## config.mk

```make
export PLATFORM = asap7
export DESIGN_NAME = manual_drive_ctrl_flat
export DESIGN_NICKNAME = d
export VERILOG_FILES = /design/src/rtl/manual_drive_ctrl_if.sv /design/src/rtl/manual_drive_ctrl.sv /design/src/flat_wrapper.sv
export SDC_FILE = /design/constraint.sdc
export NUM_CORES = 1
export LEC_CHECK = 0
export BUFFER_PORTS_ARGS = -buffer_cell BUFx3_ASAP7_75t_R
export CORE_AREA = 1 1 13.8 14
export CORNER = BC
export DETAILED_ROUTE_END_ITERATION = 8
export DIE_AREA = 0 0 14.8 15
export PLACE_DENSITY = 0.73
export SLEW_MARGIN = 0
export SYNTH_ARGS = -nofsm -noshare
export SYNTH_HDL_FRONTEND = slang
export SYNTH_SLANG_ARGS = --single-unit
export TNS_END_PERCENT = 1
```

## constraint.sdc

```tcl
# times in ps, capacitances in fF
create_clock -name sys_clk -period 290 [get_ports sys_clk]
set_input_delay 29 -clock sys_clk [delete_from_list [all_inputs] [get_ports sys_clk]]
set_output_delay 29 -clock sys_clk [all_outputs]
set_load 10 [all_outputs]
```

## src/rtl/manual_drive_ctrl_if.sv

```systemverilog
// Button/switch inputs and dashboard outputs of the manual drive controller.
interface manual_drive_ctrl_if;
  logic [3:0]  button_total;
  logic [3:0]  switch_total;
  logic        power_state;
  logic [1:0]  driving_mode;
  logic [1:0]  car_state;
  logic [1:0]  turn_show;
  logic        reverse_show;
  logic [15:0] mileage;

  modport master (
    output button_total, switch_total,
    input  power_state, driving_mode, car_state, turn_show, reverse_show, mileage
  );

  modport slave (
    input  button_total, switch_total,
    output power_state, driving_mode, car_state, turn_show, reverse_show, mileage
  );
endinterface

```

## src/rtl/manual_drive_ctrl.sv

```systemverilog
// Car dashboard controller: synchronised/debounced buttons, manual-gear FSM, turn signals, odometer.
// Optional odometer built only when CAR_MILEAGE_EN is defined; otherwise mileage is tied to 0.
module manual_drive_ctrl #(
  parameter int DEBOUNCE_CYC  = 2000000,
  parameter int MILE_TICK_CYC = 100000000
) (
  input  logic sys_clk,
  input  logic rst,
  manual_drive_ctrl_if.slave bus
);

  typedef enum logic [1:0] {
    NOT_STARTING = 2'b00,
    STARTING     = 2'b01,
    MOVING       = 2'b10
  } car_state_e;

  localparam int DW = $clog2(DEBOUNCE_CYC + 1);
  localparam logic [DW-1:0] DB_LAST = DW'(DEBOUNCE_CYC - 1);

  logic [7:0] sync1_q, sync2_q;
  logic [3:0] btn_s, sw_s;
  logic [3:0] lvl_q, lvl_d, press_q;
  logic [DW-1:0] cnt_q [4];
  logic [DW-1:0] cnt_d [4];

  always_ff @(posedge sys_clk) begin
    if (rst) begin
      sync1_q <= '0;
      sync2_q <= '0;
    end else begin
      sync1_q <= {bus.button_total, bus.switch_total};
      sync2_q <= sync1_q;
    end
  end

  assign btn_s = sync2_q[7:4];
  assign sw_s  = sync2_q[3:0];

  // A differing sample advances the count; any agreeing sample clears it.
  always_comb begin
    for (int i = 0; i < 4; i++) begin
      lvl_d[i] = lvl_q[i];
      cnt_d[i] = '0;
      if (btn_s[i] != lvl_q[i]) begin
        if (cnt_q[i] == DB_LAST) lvl_d[i] = btn_s[i];
        else                     cnt_d[i] = cnt_q[i] + 1'b1;
      end
    end
  end

  always_ff @(posedge sys_clk) begin
    if (rst) begin
      lvl_q   <= '0;
      press_q <= '0;
      for (int i = 0; i < 4; i++) cnt_q[i] <= '0;
    end else begin
      lvl_q   <= lvl_d;
      press_q <= lvl_d & ~lvl_q;
      for (int i = 0; i < 4; i++) cnt_q[i] <= cnt_d[i];
    end
  end

  logic pwr_p, mode_p, left_p, right_p;
  logic clutch, throttle, brake, rev;
  assign {pwr_p, mode_p, left_p, right_p} = press_q;
  assign {clutch, throttle, brake, rev}   = sw_s;

  car_state_e  state_q, state_d, fsm_nxt;
  logic        stall;
  logic        power_q, power_d;
  logic [1:0]  mode_q, mode_d;
  logic [1:0]  turn_q, turn_d;
  logic        rev_show_q, rev_show_d;
  logic        rev_prev_q;

  always_ff @(posedge sys_clk) begin
    if (rst) state_q <= NOT_STARTING;
    else     state_q <= state_d;
  end

  always_comb begin
    fsm_nxt = state_q;
    stall   = 1'b0;
    if (power_q && mode_q == 2'b01 && !pwr_p) begin
      unique case (state_q)
        NOT_STARTING: begin
          if (throttle && clutch && !brake)       fsm_nxt = STARTING;
          else if (throttle && !clutch && !brake) stall   = 1'b1;
        end
        STARTING: begin
          if (brake)                      fsm_nxt = NOT_STARTING;
          else if (throttle && !clutch)   fsm_nxt = MOVING;
        end
        MOVING: begin
          // Shifting into/out of reverse without the clutch stalls the engine.
          if ((rev ^ rev_prev_q) && !clutch) stall   = 1'b1;
          else if (brake)                    fsm_nxt = NOT_STARTING;
          else if (clutch || !throttle)      fsm_nxt = STARTING;
        end
        default: fsm_nxt = NOT_STARTING;
      endcase
    end
    state_d = (pwr_p || stall) ? NOT_STARTING : fsm_nxt;
  end

  always_comb begin
    power_d = power_q;
    mode_d  = mode_q;
    turn_d  = turn_q;
    if (pwr_p) begin
      power_d = ~power_q;
      mode_d  = power_q ? 2'b00 : 2'b01;
      turn_d  = 2'b00;
    end else if (stall) begin
      power_d = 1'b0;
      mode_d  = 2'b00;
      turn_d  = 2'b00;
    end else if (power_q) begin
      if (mode_p && state_q == NOT_STARTING)
        mode_d = (mode_q == 2'b11) ? 2'b01 : mode_q + 2'b01;
      if (left_p && !right_p)
        turn_d = (turn_q == 2'b10) ? 2'b00 : 2'b10;
      else if (right_p && !left_p)
        turn_d = (turn_q == 2'b01) ? 2'b00 : 2'b01;
    end
    rev_show_d = power_d & rev;
  end

  always_ff @(posedge sys_clk) begin
    if (rst) begin
      power_q    <= 1'b0;
      mode_q     <= 2'b00;
      turn_q     <= 2'b00;
      rev_show_q <= 1'b0;
      rev_prev_q <= 1'b0;
    end else begin
      power_q    <= power_d;
      mode_q     <= mode_d;
      turn_q     <= turn_d;
      rev_show_q <= rev_show_d;
      rev_prev_q <= rev;
    end
  end

  assign bus.power_state  = power_q;
  assign bus.driving_mode = mode_q;
  assign bus.car_state    = state_q;
  assign bus.turn_show    = turn_q;
  assign bus.reverse_show = rev_show_q;

`ifdef CAR_MILEAGE_EN
  localparam int TW = $clog2(MILE_TICK_CYC + 1);
  localparam logic [TW-1:0] TICK_LAST = TW'(MILE_TICK_CYC - 1);

  logic [TW-1:0] tick_q, tick_d;
  logic [15:0]   mile_q, mile_d;

  // Tick counter holds outside MOVING so partial distance carries over.
  always_comb begin
    tick_d = tick_q;
    mile_d = mile_q;
    if (pwr_p) begin
      if (!power_q) mile_d = 16'h0000;
    end else if (state_q == MOVING) begin
      if (tick_q == TICK_LAST) begin
        tick_d = '0;
        mile_d = mile_q + 16'h0001;
      end else begin
        tick_d = tick_q + 1'b1;
      end
    end
  end

  always_ff @(posedge sys_clk) begin
    if (rst) begin
      tick_q <= '0;
      mile_q <= 16'h0000;
    end else begin
      tick_q <= tick_d;
      mile_q <= mile_d;
    end
  end

  assign bus.mileage = mile_q;
`else
  assign bus.mileage = 16'h0000;
`endif

endmodule

```

## src/flat_wrapper.sv

```systemverilog
// flat-port wrapper written by rule: the top's interface ports become plain ports
module manual_drive_ctrl_flat 
#(
  parameter int DEBOUNCE_CYC  = 2000000,
  parameter int MILE_TICK_CYC = 100000000
)
  (sys_clk, rst, bus_button_total, bus_switch_total, bus_power_state, bus_driving_mode, bus_car_state, bus_turn_show, bus_reverse_show, bus_mileage);
  manual_drive_ctrl_if bus_i ();
  input  logic sys_clk;
  input  logic rst;
  input wire logic [$bits(bus_i.button_total)-1:0] bus_button_total;
  input wire logic [$bits(bus_i.switch_total)-1:0] bus_switch_total;
  output wire logic [$bits(bus_i.power_state)-1:0] bus_power_state;
  output wire logic [$bits(bus_i.driving_mode)-1:0] bus_driving_mode;
  output wire logic [$bits(bus_i.car_state)-1:0] bus_car_state;
  output wire logic [$bits(bus_i.turn_show)-1:0] bus_turn_show;
  output wire logic [$bits(bus_i.reverse_show)-1:0] bus_reverse_show;
  output wire logic [$bits(bus_i.mileage)-1:0] bus_mileage;
  assign bus_i.button_total = bus_button_total;
  assign bus_i.switch_total = bus_switch_total;
  assign bus_power_state = bus_i.power_state;
  assign bus_driving_mode = bus_i.driving_mode;
  assign bus_car_state = bus_i.car_state;
  assign bus_turn_show = bus_i.turn_show;
  assign bus_reverse_show = bus_i.reverse_show;
  assign bus_mileage = bus_i.mileage;
  manual_drive_ctrl #(.DEBOUNCE_CYC(DEBOUNCE_CYC), .MILE_TICK_CYC(MILE_TICK_CYC)) u_core (.sys_clk(sys_clk), .rst(rst), .bus(bus_i));
endmodule
```

# Word-level counts from Yosys, hierarchy flattened
# Memories as Yosys holds them, arrays and structs flattened.
# Index checks and enable logic that the tools add are counted.
# W data, S select, Z words.
[word_totals]
regBits = 33
ram_bits = 84
inputBits = 10
output_inout_bits = 24
word_cells = 117
memories = 1
[mem_list]
columns = ["name", "words", "width", "rd", "rd_clocked_by_memory_dff", "wr", "line_no", "source"]
rows = [
  ["u_core.cnt_q", 4, 21, 4, 0, 4, "manual_drive_ctrl.sv:24", "logic [DW-1:0] cnt_q [4];"],
]
[op_classes]
add_sub_neg = 5
n_eq_ne = 18
n_mux = 47
bitwise_logic = 9
n_reduce_logical = 27
[op_table]
columns = ["operator", "n"]
rows = [
  ["$mux W21", 12],
  ["$add A21 B1 Y21 const B", 4],
  ["$eq A21 B21 Y1 const B", 4],
  ["$mux W2", 14],
  ["$mux W1", 19],
  ["$logic_and A1 B1 Y1", 10],
  ["$eq A2 B1 Y1 const B", 3],
  ["$eq A2 B2 Y1 const B", 3],
  ["$logic_not A1 Y1", 6],
  ["$ne A3 B1 Y1 const B", 2],
  ["$pmux W2 S3", 1],
  ["$reduce_bool A3 Y1", 2],
  ["$reduce_and A5 Y1", 1],
  ["$and A4 B4 Y4", 1],
  ["$ne A1 B1 Y1", 4],
  ["$not A4 Y4", 1],
  ["$or A1 B1 Y1", 4],
  ["$reduce_and A2 Y1", 2],
  ["$reduce_or A3 Y1", 1],
  ["$add A2 B1 Y2 const B", 1],
  ["$logic_not A2 Y1", 1],
  ["$logic_or A1 B1 Y1", 2],
  ["$ne A2 B1 Y1 const B", 1],
  ["$ne A2 B2 Y1 const B", 1],
  ["6 further kinds", 6],
]

# Depth between registers and ports, before layout
# Gate-level depths: netlist of run 1.
[depth]
depth_word = 10
depth_mapped = 7
depth_no_buf = 5

# Worst setup path before layout of run 1
# Ideal clock, no wire load.
[synth_path]
path_type = "reg-to-reg"
start = "mem u_core.cnt_q[0][63] in the netlist's numbering"
end = "mem u_core.cnt_q[0][78] in the netlist's numbering"
arrival_time_ps = 209.9
t_required_ps = 275.0
slack_ps = 65.1
stages_incl_launch_ff = 7
path_buffers = 1
synth_period_minus_slack_ps = 224.9
path_cell_list = "DFFHQNx1 > OR5x1 > OR4x1 > BUFx3 > OR4x1 > XOR2x2 > AND2x2"
[synth_lines]
columns = ["element", "line_no"]
rows = [
  ["from (decl)", "manual_drive_ctrl.sv:24"],
]

==> results of run 1 <==
-- how the worst min path moves through the flow --
| stage | from | endpoint | slack (ps) | cells after the start |
|---|---|---|---|---|
| 6_report | bus_button_total[0] | u_core.sync1_q[4] | 4 | 4 |
| 5_1_grt | bus_button_total[0] | u_core.sync1_q[4] | 1 | 4 |
| 4_1_cts | bus_button_total[2] | u_core.sync1_q[6] | 0.9 | 4 |
| 3_5_place_dp | u_core.sync1_q[7] | u_core.sync2_q[7] | 33 | 1 |
| 3_3_place_gp | u_core.sync1_q[7] | u_core.sync2_q[7] | 33 | 1 |
| 2_1_floorplan | bus_switch_total[0] | u_core.sync1_q[0] | 31 | 1 |
-- layout make-up --
class	instances	share of cell area, %
inverter	29	1.53
multi-input combinational	350	41.5
tap	94	3.31
clock inverter	6	0.598
sequential	117	41.1
tie	16	0.844
timing repair buffer	43	4.10
clock buffer	26	7.02
-- through the flow --
stage / setup slack [ps] / hold WS [ps] / power [W] / util (%)
floorplan: 65.1 / 31.2 / 0.000673 / -
global placement: 33.1 / 33.1 / 0.000672 / 46.2
detailed placement: 26.9 / 33.1 / 0.000672 / 46.2
CTS: 30.2 / 0.905 / 0.00152 / 51.0
global route: 20.3 / 1.13 / 0.00154 / 51.3
finish: 31.8 / 3.88 / 0.00151 / 51.3
-- kinds of logic (layout without fill, tap and decap cells) --
group / Yosys count / in the layout / share of synthesized area [%]
AND/OR/NAND/NOR: 291 / 291 / 37.0
flip-flops: 117 / 117 / 47.2
buffers and inverters: 60 / 104 / 5.11
AO/OA/AOI/OAI: 36 / 36 / 5.47
XOR/XNOR: 23 / 23 / 5.11
other: 1 / 16 / 0.0606
-- power groups by stage --
stage	clock network, W	registers [W]	logic (W)
6_report	0.000848	0.000618	0.0000444
5_1_grt	0.000876	0.000617	0.0000462
4_1_cts	0.000856	0.000618	0.0000425
3_5_place_dp	0	0.000636	0.0000367
3_3_place_gp	0	0.000636	0.0000366
2_1_floorplan	0	0.000635	0.0000381
-- layer usage --
metal / vias to the layer above / GRT usage [%]
M1: 1885 / -
M2: 2403 / 13.7
M3: 176 / 10.8
M4: 26 / 2.34
M5: 0 / 2.64
M6: 0 / 0
M7: - / 0
-- cell usage in the layout (no fill, tap or decap), types with 5 or more instances in the layout --
cell type    n
OAI21x1     18
OR2x2       18
OR4x1       32
OR3x1       35
OA21x2       7
BUFx2       25
NOR2x1      16
NAND2x1     58
AO21x1       5
AND4x1      13
DFFHQNx1   117
XOR2x2      22
AND3x1      65
BUFx3       18
BUFx10      16
INVx1       29
AND2x2      35
TIELOx1     16
OR5x1       11
-- worst max-delay path, cell delays in order (launching register included) --
cell and delay, ps:
DFFHQNx1 48, OR5x1 45, OR3x1 30, OR3x1 29
AND3x1 49, OA211x2 51
-- flip-flops by register name, indices dropped and copies added, names as in the netlist, 2 cells and up --
name / count
u_core.sync1_q: 8
u_core.press_q: 4
u_core.lvl_q: 4
u_core.bus.car_state: 2
u_core.bus.turn_show: 2
u_core.cnt_q: 84
u_core.sync2_q: 8
u_core.bus.driving_mode: 2
-- repair_timing --
item,4_1_cts,5_1_grt
setup buffers,0,0
hold buffers,19,6
endpoints found under the setup margin,0,0
endpoints found under the hold margin,22,6
==> results.py, run 1 <==
metrics = {
    "synth": {
        "synth_area_um2": 72.2,
        "yosys.cell_count.top_type": "DFFHQNx1",
        "synth_commonest_cells": "DFFHQNx1 (117), AND3x1 (65), NAND2x1 (58)",
        "synth_area_leaders": "DFFHQNx1 (47%), AND3x1 (7.9%), NAND2x1 (7.0%)",
        "ys_seq_area_share_pct": 47.2,
        "syn_avg_cell_area_um2": 0.137,
        "ys_types": 28,
        "ys_warn_count": 1,
        "synth-seq-cells": 117,
        "yosys.area.top_type": "DFFHQNx1",
        "ys.flop_type": "DFFHQNx1",
        "netlist.area_leader.share_pct": 47.2,
        "ys_async_sr_fraction_pct": 0,
        "postSynthCellCount": 528,
    },
    "drt": {
        "m3_length_um": 488,
        "drt_iter0_markers": 79,
        "vias": 4490,
        "vias_per_cell": 6.59,
        "dr.pass1.iters": 3,
        "m4RoutedLength_um": 79,
        "drc_errors": 0,
        "wl_m2_um": 447,
        "wirelength_um": 1050,
        "avgRoutedWirePerCell_um": 1.54,
        "top_layer": "M5",
        "postRouteAntennaNets": 0,
    },
    "power": {
        "vdd_drop_max_mv": 4.65,
        "p_seq_share_pct": 40.9,
        "power.switching_w": 0.000305,
        "power.internal_w": 0.00121,
        "power.leakage_nw": 51.5,
        "comb_power_share_pct": 2.9,
        "p_per_area_nw_per_um2": 18200,
        "sw_frac_of_total_pct": 20.2,
        "p_clk_share_pct": 56.2,
    },
    "setup_path": {
        "rrSetupSlack_ps": 32,
        "regToRegStartpoint": "u_core.cnt_q[0][21]",
        "cp-start-kind": "register",
        "worst_setup_path_end_kind": "register",
        "crit_required_ps": 346,
        "r2r_cells": 5,
        "critPathKind": "reg -> reg",
        "arrival_ps": 315,
        "critPathLaunch": "u_core.cnt_q[0][21]",
        "crit_end": "u_core.cnt_q[0][36]",
        "r2r_end": "u_core.cnt_q[0][36]",
        "crit_fanout": 21,
    },
    "die": {
        "row_count": 47,
        "fp.dieW_um": 14.8,
        "core_um2": 162,
        "die_h_um": 15,
        "start_util_pct": 44.7,
        "io_pins": 34,
        "die-area_um2": 222,
    },
    "clocking": {
        "ctsResizeCount": 0,
        "h-tree-depth": 4,
        "clkTransAtPathRegs_ps": 11,
        "cts.sinks": 117,
        "clockBufferDepth": 2,
        "worst_skew_pair.late_latency_ps": 61,
        "cts_tree": "done",
        "root_buffer": "BUFx4",
        "cts_buffers": 17,
    },
    "layout": {
        "drive_above_1_share_pct": 28.4,
        "stdcell_area_um2": 82.9,
        "regArea_um2": 34.1,
        "n_antenna_cell": 0,
        "multi_input_area_um2": 34.4,
        "synthToLayoutAreaGrowth_pct": 14.8,
        "finalNetCount": 584,
        "nFillCells": 721,
        "stdcell_count": 681,
    },
    "timing": {
        "fin_crit_sh_pct": 89.0,
        "rsz0062_at_grt": "false",
        "finalHoldViolations": 0,
        "drv_slew": 0,
        "setup_violations": 0,
        "skew_ps": 3.95,
        "setup-tns-final_ps": 0,
        "clock.fmax_mhz": 3870,
        "period_minus_slack_ps": 258,
        "worstMarginPinSlew_ps": 106,
        "max-slew-margin-rel_pct": 67.0,
    },
    "global_route": {
        "grt.total_usage_pct": 5.98,
        "grt_max_degree": 22,
        "grt_pass1_wl_um": 1750,
        "grt.overflow.total": 0,
        "grt_pass1_vias": 4172,
    },
    "placement": {
        "place_area_um2": 74.8,
        "port_buffers": 17,
        "dp_hpwl_um": 718,
        "placed_cells": 624,
        "gp_congestion": 0.536,
    },
    "status": {
        "status": "finished clean",
    },
    "flow_run": {
        "drv_cap": 0,
    },
    "hold_path": {
        "hp-class": "in -> reg",
    },
}
Power figures use the tool's default switching activity.
==> inputs of run 2 (changes only) <==
- clock period: 290 -> 260 ps (I/O delays scaled with it)
==> run 2 against run 1 <==
Non-clock buffer count rose by 9; register-to-register slack got worse by 7 ps; combinational power rose by 18%; critical path type unchanged; highest routed layer unchanged.
==> results.py, run 2 (synthesized netlist as in run 1, its figures left out) <==
metrics = {
    "placement": {
        "placed_cells": 631,
        "place_area_um2": 75.5,
        "dp_hpwl_um": 719,
        "gp_congestion": 0.536,
        "port_buffers": 17,
    },
    "drt": {
        "drc_errors": 0,
        "drt_iter0_markers": 116,
        "postRouteAntennaNets": 0,
        "dr.pass1.iters": 4,
        "vias_per_cell": 6.40,
        "top_layer": "M5",
        "avgRoutedWirePerCell_um": 1.49,
        "m3_length_um": 476,
        "wirelength_um": 1030,
        "m4RoutedLength_um": 76,
        "vias": 4414,
        "wl_m2_um": 449,
    },
    "layout": {
        "nFillCells": 742,
        "layout_commonest_cell": "DFFHQNx1",
        "stdcell_area_um2": 83.5,
        "n_antenna_cell": 0,
        "synthToLayoutAreaGrowth_pct": 15.7,
        "largest_reg_flops": 84,
        "drive_above_1_share_pct": 29.5,
        "finalNetCount": 593,
        "reg_top3": "u_core.cnt_q: 84 flops, u_core.sync1_q: 8 flops, u_core.sync2_q: 8 flops",
        "top_register": "u_core.cnt_q",
        "final_cell_mix": "DFFHQNx1 (117), AND3x1 (65), NAND2x1 (58)",
        "stdcell_count": 690,
    },
    "global_route": {
        "grt_pass1_wl_um": 1760,
        "grt_pass1_vias": 4275,
        "grt.overflow.total": 0,
        "grt_max_degree": 22,
        "grt.total_usage_pct": 6.00,
    },
    "hold_path": {
        "hp-class": "in -> reg",
        "hold_depth": 4,
    },
    "clocking": {
        "ctsResizeCount": 0,
        "cts_tree": "done",
        "h-tree-depth": 4,
        "cts_buffers": 17,
        "clockBufferDepth": 2,
        "cts.sinks": 117,
        "clkTransAtPathRegs_ps": 11,
        "root_buffer": "BUFx4",
        "worst_skew_pair.late_latency_ps": 61,
    },
    "power": {
        "comb_power_share_pct": 3.1,
        "p_clk_share_pct": 55.4,
        "vdd_drop_max_mv": 6.17,
        "finalPower_w": 0.00166,
        "sw_frac_of_total_pct": 19.1,
        "p_per_area_nw_per_um2": 19900,
        "p_seq_share_pct": 41.5,
        "power.internal_w": 0.00134,
        "power.switching_w": 0.000317,
        "power.leakage_nw": 52.3,
    },
    "timing": {
        "skew_ps": 4.31,
        "rsz0062_at_grt": "false",
        "finalHoldViolations": 0,
        "period_minus_slack_ps": 235,
        "hold_slack_ps": 5.56,
        "fin_crit_sh_pct": 90.5,
        "setup-tns-final_ps": 0,
        "clock.fmax_mhz": 4250,
        "worstMarginPinSlew_ps": 82.3,
        "setup_violations": 0,
        "max-slew-margin-rel_pct": 74.3,
        "drv_slew": 0,
    },
    "setup_path": {
        "cp_cell_sequence": "OR5x2, OR5x1, BUFx3, OR4x1, NAND2x1, AND3x2",
        "r2r_end": "u_core.cnt_q[0][54]",
        "crit_family": "simple AND/OR/NAND/NOR gates",
        "worst_setup_path_end_kind": "register",
        "critPathKind": "reg -> reg",
        "critPathLaunch": "u_core.cnt_q[0][43]",
        "cp-start-kind": "register",
        "crit_fanout": 7,
        "max_stage_delay_ps": 47,
        "rrSetupSlack_ps": 25,
        "cp_num_buf_inv": 1,
        "arrival_ps": 286,
        "crit_required_ps": 311,
        "regToRegStartpoint": "u_core.cnt_q[0][43]",
        "r2r_cells": 6,
        "path_depth": 6,
        "cp_slowest_cell": "OR5x2",
        "crit_end": "u_core.cnt_q[0][54]",
    },
    "die": {
        "die_h_um": 15,
        "row_count": 47,
        "fp.dieW_um": 14.8,
        "start_util_pct": 44.7,
        "io_pins": 34,
        "core_um2": 162,
        "die-area_um2": 222,
    },
    "status": {
        "status": "finished clean",
    },
    "flow_run": {
        "drv_cap": 0,
    },
}
[run 2: worst reg2reg max path, delay by kind of cell, from the launching register on]
family        cells  stage delay, ps
simple gates      5             155
flops             1              46
buf+inv           1              24
[run 2: cell type report]
cell class	count	area, um^2	share of cell area, %
Clock inverter	2	0.146	0.175
Sequential cell	117	34.1	40.8
Clock buffer	30	5.98	7.16
Multi-Input combinational cell	350	34.4	41.2
Inverter	29	1.27	1.52
Tie cell	16	0.700	0.838
Tap cell	94	2.74	3.28
Timing Repair Buffer	52	4.21	5.04
[run 2: worst min-delay path by stage]
stage / endpoint / slack, ps / start
2_1_floorplan: u_core.sync1_q[0] / 28 / bus_switch_total[0]
3_3_place_gp: u_core.sync2_q[4] / 33 / u_core.sync1_q[4]
3_5_place_dp: u_core.sync2_q[4] / 33 / u_core.sync1_q[4]
4_1_cts: u_core.rev_prev_q / 4 / rst
5_1_grt: u_core.rev_prev_q / 4 / rst
6_report: u_core.rev_prev_q / 6 / rst
[run 2: per-layer routing]
layer	GRT usage (%)	vias up
M1	-	1903
M2	13.8	2314
M3	10.9	174
M4	2.34	23
M5	2.51	0
M6	0	0
M7	0	-
[run 2: power by group through the flow]
stage	Combinational, W	Sequential [W]	Clock (W)
finish	0.0000522	0.000689	0.000919
global route	0.0000544	0.000689	0.000950
CTS	0.0000521	0.000689	0.000928
detailed placement	0.0000430	0.000709	0
global placement	0.0000429	0.000709	0
floorplan	0.0000425	0.000709	0
[run 2: what timing repair did]
item,in CTS,in global routing
hold endpoints to repair,23,0
hold buffers,27,0
setup buffers,0,0
[run 2: stage by stage]
step           setup WS [ps]  util, %
4_1_cts                 24.8     51.7
6_report                24.6     51.7
3_5_place_dp            22.3     46.7
5_1_grt                 17.3     51.7
3_3_place_gp            25.1     46.7
2_1_floorplan           35.1        -
